[config.mk]
export PLATFORM = ihp-sg13g2
export DESIGN_NAME = pd_aux_mc
export DESIGN_NICKNAME = d
export VERILOG_FILES = /design/src/rtl/pd_aux_mc.sv
export SDC_FILE = /design/constraint.sdc
export NUM_CORES = 1
export LEC_CHECK = 0
export BUFFER_PORTS_ARGS = -buffer_cell sg13g2_buf_2
export CAP_MARGIN = 15
export CORE_ASPECT_RATIO = 1.4
export CORE_MARGIN = 25
export CORE_UTILIZATION = 35
export CTS_BUF_LIST = sg13g2_buf_4
export DETAILED_ROUTE_END_ITERATION = 16
export MAX_ROUTING_LAYER = Metal4
export PLACE_DENSITY = 0.54
export SETUP_SLACK_MARGIN = 0.2
export SLEW_MARGIN = 10
export SYNTH_ARGS = -nofsm -noshare
export SYNTH_HDL_FRONTEND = slang
export SYNTH_SLANG_ARGS = --single-unit
[constraint.sdc]
create_clock -name clk -period 2.96 [get_ports clk]
set_input_delay 0.296 -clock clk [delete_from_list [all_inputs] [get_ports clk]]
set_output_delay 0.296 -clock clk [all_outputs]
set_load 0.03 [all_outputs]
[src/rtl/pd_aux_mc.sv]
// Multi-slice auxiliary phase detector: per-slice error-count / min-tracking loops that steer
// the main-PD offsets. Define PD_AUX_MC_LOCK_EN to add the per-slice reversal lock detector.
module pd_aux_mc #(
  parameter int Nadc       = 8,
  parameter int Nti        = 4,
  parameter int Ncntr      = 8,
  parameter int Nc_invalid = 3,
  parameter int Nfr        = 1,
  parameter int Dy0        = 1,
  parameter int Nrev       = 4
) (
  input  logic                clk,
  input  logic                rst,
  input  logic                enable,
  input  logic [Nadc*Nti-1:0] din,
  input  logic [Nadc*Nti-1:0] pd_offset_ext,
  input  logic                load_ext,
  output logic [Nadc*Nti-1:0] pd_offset,
  output logic [Nti-1:0]      pd_dir,
  output logic [Nti-1:0]      locked,
  output logic                win_done
);

  localparam int NACC = Nadc + Nfr;
  localparam int NERR = Ncntr + 1;
  localparam logic [Ncntr-1:0]       VALID_START = Ncntr'(2**Nc_invalid - 1);
  localparam logic [Nadc-1:0]        DY_STEP     = Nadc'(Dy0);
  localparam logic [Nadc-1:0]        ABS_MAX     = {1'b0, {(Nadc-1){1'b1}}};
  localparam logic signed [NACC+1:0] ACC_MAX     = $signed({3'b000, {(NACC-1){1'b1}}});
  localparam logic signed [NACC+1:0] ACC_MIN     = $signed({3'b111, {(NACC-1){1'b0}}});
  localparam logic signed [NACC+1:0] STEP1       = (NACC+2)'(1);
  localparam logic signed [NACC+1:0] STEP2       = (NACC+2)'(2);

  typedef enum logic [1:0] {IDLE, FIRST, TRACK} state_t;

  state_t           state, state_next;
  logic [Ncntr-1:0] cntr;
  logic             restart, decide_first, decide_track;

  always_ff @(posedge clk) begin
    if (rst) state <= IDLE;
    else     state <= state_next;
  end

  always_comb begin
    state_next = state;
    case (state)
      IDLE:    if (enable) state_next = FIRST;
      FIRST: begin
        if (!enable)       state_next = IDLE;
        else if (load_ext) state_next = FIRST;
        else if (&cntr)    state_next = TRACK;
      end
      TRACK: begin
        if (!enable)       state_next = IDLE;
        else if (load_ext) state_next = FIRST;
      end
      default:             state_next = IDLE;
    endcase
  end

  // Any restart (reset, disable, idle, external reload) preloads every slice and overrides a decision.
  always_comb begin
    restart      = rst || !enable || load_ext || (state == IDLE);
    win_done     = (state != IDLE) && (&cntr);
    decide_first = !restart && (state == FIRST) && (&cntr);
    decide_track = !restart && (state == TRACK) && (&cntr);
  end

  always_ff @(posedge clk) begin
    if (restart) cntr <= '0;
    else         cntr <= cntr + Ncntr'(1);
  end

  for (genvar k = 0; k < Nti; k++) begin : g_slice
    logic [Nadc-1:0]          d, ext, abs_d, thr, dmin, dmin_new, dmin_prev, dy, dy_inc;
    logic [Nadc:0]            thr_sum, dy_sum;
    logic [NERR-1:0]          err, err_prev;
    logic [NACC-1:0]          acc, acc_next;
    logic signed [NACC+1:0]   step, acc_sum;
    logic                     dir, rise, frozen;

    assign d   = din[k*Nadc +: Nadc];
    assign ext = pd_offset_ext[k*Nadc +: Nadc];

    // The most negative code has no positive twin, so its magnitude clips to full scale.
    always_comb begin
      abs_d = d;
      if (d[Nadc-1]) abs_d = (d[Nadc-2:0] == '0) ? ABS_MAX : (~d + Nadc'(1));
    end

    always_comb begin
      thr_sum  = {1'b0, dmin_prev} + {1'b0, dy};
      thr      = thr_sum[Nadc] ? '1 : thr_sum[Nadc-1:0];
      dy_sum   = {1'b0, dy} + {1'b0, DY_STEP};
      dy_inc   = dy_sum[Nadc] ? '1 : dy_sum[Nadc-1:0];
      dmin_new = (abs_d < dmin) ? abs_d : dmin;
      rise     = err > err_prev;
    end

    always_comb begin
      if (rise)            step = dir ? -STEP1 : STEP1;
      else if (err == '0)  step = dir ? STEP1 : -STEP1;
      else                 step = dir ? STEP2 : -STEP2;
      acc_sum  = $signed({{2{acc[NACC-1]}}, acc}) + step;
      acc_next = acc_sum[NACC-1:0];
      if (acc_sum > ACC_MAX)      acc_next = ACC_MAX[NACC-1:0];
      else if (acc_sum < ACC_MIN) acc_next = ACC_MIN[NACC-1:0];
    end

    // Statistics always run; only the decision is gated by the FIRST window and by lock.
    always_ff @(posedge clk) begin
      if (restart) begin
        acc       <= {ext, {Nfr{1'b0}}};
        dir       <= 1'b1;
        dy        <= DY_STEP;
        err_prev  <= '0;
        dmin_prev <= '1;
        err       <= '0;
        dmin      <= '1;
      end else begin
        if (cntr == '0) begin
          err  <= '0;
          dmin <= '1;
        end else if (cntr >= VALID_START) begin
          err  <= err + NERR'(abs_d < thr);
          dmin <= dmin_new;
        end
        if (decide_first) begin
          err_prev  <= err;
          dmin_prev <= dmin;
        end else if (decide_track && !frozen) begin
          acc <= acc_next;
          if (rise) begin
            dir       <= !dir;
            dy        <= DY_STEP;
            dmin_prev <= dmin;
            err_prev  <= err;
          end else if (err == '0) begin
            dy       <= dy_inc;
            err_prev <= '1;
          end else begin
            err_prev <= err;
          end
        end
      end
    end

`ifdef PD_AUX_MC_LOCK_EN
    localparam int NREV = $clog2(Nrev + 1);
    logic [NREV-1:0] rev;
    logic            lock_q;

    always_ff @(posedge clk) begin
      if (restart) begin
        rev    <= '0;
        lock_q <= 1'b0;
      end else if (decide_track && !lock_q) begin
        if (rise) begin
          rev <= rev + NREV'(1);
          if (rev == NREV'(Nrev - 1)) lock_q <= 1'b1;
        end else begin
          rev <= '0;
        end
      end
    end

    assign frozen    = lock_q;
    assign locked[k] = lock_q;
`else
    assign frozen    = 1'b0;
    assign locked[k] = 1'b0;
`endif

    assign pd_offset[k*Nadc +: Nadc] = acc[NACC-1 -: Nadc];
    assign pd_dir[k]                 = dir;
  end

endmodule

==> flow_summary_export.csv <==
group,metric,value,unit
grt,grt_max_degree,9,
grt,grtUsageTotal,9.409,%
synth,syn_area,0.03116,mm2
grt,antenna_found_initial,0,
power,power_frac_comb,5.7,%
synth,synth.area.top_cells,"dfrbpq_1, o21ai_1, buf_1, nor2_1, nand2_1",
die,die_y,403.1,um
clocking,cts.clk_slew.worst_paths,40,ps
grt,gr-usage-metal4,0.1722,%
clocking,cts.sinks,218,
power,p_switching,1.054,mW
timing,fin_crit,2390,ps
cells_and_area,num_antenna_cells,0,
cells_and_area,fin_util,36.39,%
clocking,cts_setup_buffers,0,
cells_and_area,syn_to_final_growth,3.243,%
die,rows,93,
power,clkPwrFrac,27.0,%
clocking,cts_tree,"built",
timing,hold_viol,0,
die,die_area,0.1218,mm2
min_path,hold_class,"primary input to flip-flop",
outcome,status,"finished clean",
timing,max_freq,418.4,MHz
clocking,numCtsBuffers,51,
synth,syn_inst,2374,
die,taps,0,
grt,metal2_usage,18.31,%
grt,grt-busiest-layer,"Metal2",
setup_path,path_depth,11,
timing,slew_viol_final,0,
power,seqPwrFrac,67.4,%
setup_path,cp_slowest_stage_delay,270,ps
timing,rsz0062_at_grt,"no",
timing,fin_tns_setup,0,ps
placed_design,port_buffers,104,
synth,synth_warnings,1,
job,cap_violations,0,
synth,synth_seq_cells,218,
die,core-area,0.08842,mm2
timing,setup_viol,0,
synth,synth_cell_types,40,
setup_path,path_delay_family,"compound AO/OA/AOI/OAI gates",
power,p_int,4.689,mW
setup_path,reg2reg_depth,11,
setup_path,worst_setup_path_end_kind,"flip-flop",
setup_path,cp_slowest_cell,"dfrbpq_1",
routing,firstDrtPassIters,5,
power,power_density,178.6,mW/mm2
setup_path,crit_chain,"a22oi_1, or3_1, a21o_1, a221oi_1, or3_1, a21oi_2, or3_1, o21ai_1, buf_1, nand3_1, a21oi_2",
power,sw_frac_of_total,18.34,%
synth,synth_largest_area_cell,"dfrbpq_1",
synth,yosysSeqAreaShare,34.27,%
setup_path,cp_max_fo,8,
die,pin_count,109,
cells_and_area,instances_no_fill,2527,
placed_design,dp.cells,2447,
setup_path,critPathRequiredTime,3250,ps
clocking,ctsHoldBuffers,0,
timing,worst_pin_slew,636.3,ps
power,p_leak,3596,nW
routing,ant_nets,0,
clocking,clockBufferDepth,3,
power,total_power,5.746,mW
routing,routedWlPerCell,25.39,um
synth,synth_top_cell_area_share,34.27,%
synth,synth_area_per_cell,13.13,um2
clocking,ctsResizeCount,0,
timing,fin_crit_sh,80.74,%
routing,drc_errors,0,
setup_path,cp_common_cell,"or3_1",
grt,grt_overflow,0,
cells_and_area,drive_gt1_share,8.112,%
clocking,htree_levels,3,
die,initial_core_util,35.25,%
cells_and_area,nNetsFinal,2569,
routing,via_per_inst,6.216,
die,die_w,302.2,um
placed_design,gp_congestion,0.5999,
timing,drv_fanout,0,
routing,vias,15710,
clocking,clockRootBuffer,"buf_4",
power,ir_worst_vdd,3236,uV
grt,grt_pass1_vias,15080,
grt,grt_first_pass_wirelength,99660,um
setup_path,critPathLaunchType,"flip-flop",
min_path,min_delay_path_depth,3,
routing,wl,64160,um
timing,clock_skew,32.44,ps
timing,max-slew-margin-rel,74.62,%
placed_design,dp_hpwl,50500,um
setup_path,crit_type,"flip-flop to flip-flop",
clocking,clkLatencyLatePin,440,ps
grt,use_metal3,9.674,%
routing,drt_iter0_markers,957,
setup_path,crit_arrival,2680,ps
setup_path,crit_buf_inv,1,
==> sequential cells by signal (all words and copies together) (netlist names) <==
name,cells
g_slice.acc,36
g_slice.dmin_prev,32
g_slice.dy,32
cntr,8
g_slice.err,36
g_slice.dir,4
state,2
g_slice.err_prev,36
g_slice.dmin,32
==> worst paths after layout <==
path	startpoint	to	slack [ps]
worst max-delay path	g_slice[1].dy[1]	g_slice[1].err[3]	570
worst max register to register	g_slice[1].dy[1]	g_slice[1].err[3]	570
worst min register to register	g_slice[1].err_prev[5]	g_slice[1].err_prev[5]	310
worst min-delay path	pd_offset_ext[5]	g_slice[0].acc[6]	80
==> metrics by stage <==
| stage | worst slack [ps] | instance area [um2] | hold WS, ps |
|---|---|---|---|
| floorplan | 974.6 | 32760 | 268.7 |
| global placement | 583.7 | 31200 | 294.6 |
| global route | 336.1 | 32170 | 1.662 |
| finish | 570.0 | 32170 | 75.44 |
| detailed placement | 514.2 | 31200 | 296.2 |
| CTS | 557.1 | 32160 | 25.18 |
==> worst min-delay path, cell delays in order <==
cell and delay, ps:
buf_2 50, a22oi_1 60, o21ai_1 40
==> routing by layer <==
| metal | vias to the layer above | wire, um |
|---|---|---|
| Metal5 | - | 0 |
| Metal4 | 0 | 2542 |
| Metal3 | 414 | 25680 |
| Metal2 | 7111 | 35930 |
| Metal1 | 8183 | - |
==> power groups by stage <==
stage / sequential [mW] / clock (mW) / combinational, mW
CTS: 3.87 / 1.60 / 0.322
floorplan: 3.90 / 0 / 0.273
finish: 3.87 / 1.55 / 0.325
detailed placement: 3.92 / 0 / 0.320
global route: 3.87 / 1.74 / 0.365
global placement: 3.92 / 0 / 0.315
==> cells in the mapped netlist <==
cell,number
nand2b_1,59
buf_16,2
mux4_1,2
a21oi_2,11
nand3_1,121
a21oi_1,158
xor2_1,29
nor2b_1,38
a21o_1,57
dfrbpq_1,218
buf_2,84
o21ai_1,223
tielo,1
dlygate4sd2_1,1
nor3_2,5
or3_1,14
or4_1,12
mux2_1,42
inv_1,113
xnor2_1,48
tiehi,1
and4_1,9
and3_1,32
nor2_1,227
nand4_1,32
nand2_2,2
nor4_1,23
a22oi_1,46
nor4_2,6
buf_8,8
nand2b_2,1
or2_1,33
buf_1,228
nand3b_1,7
nor3_1,74
buf_4,46
nor2_2,3
nand2_1,216
and2_1,74
a221oi_1,68
==> layout make-up <==
type                       count  area [um2]
clock buffer                  57       827.4
clock inverter                22       130.6
fill                        5899       56240
inverter                     113       615.1
multi-input combinational   1672       16480
sequential                   218       10680
tie                          222        1611
timing repair buffer         223        1834
==> logic make-up after synthesis <==
kind of cell              after synthesis  synth area share (%)
DFF                                   218                 34.27
and+or+nand+nor                       988                 27.90
buffers and inverters                 482                 12.82
other                                   2               0.04658
xor gates and xnor gates               77                 3.587
AOI/OAI and AO/OA                     563                 18.70
muxes                                  44                 2.690
==> cell usage in the layout, fill, tap and decap left out, types with 59 or more instances in the layout <==
cell type | Yosys | layout
tiehi | 1 | 218
nand3_1 | 121 | 121
buf_1 | 228 | 108
nor3_1 | 74 | 74
a21oi_1 | 158 | 158
nor2_1 | 227 | 227
inv_1 | 113 | 129
dfrbpq_1 | 218 | 218
o21ai_1 | 223 | 223
nand2_1 | 216 | 216
nand2b_1 | 59 | 59
and2_1 | 74 | 74
a221oi_1 | 68 | 68
buf_2 | 84 | 114
No activity file was read; power rests on OpenSTA's default activity.
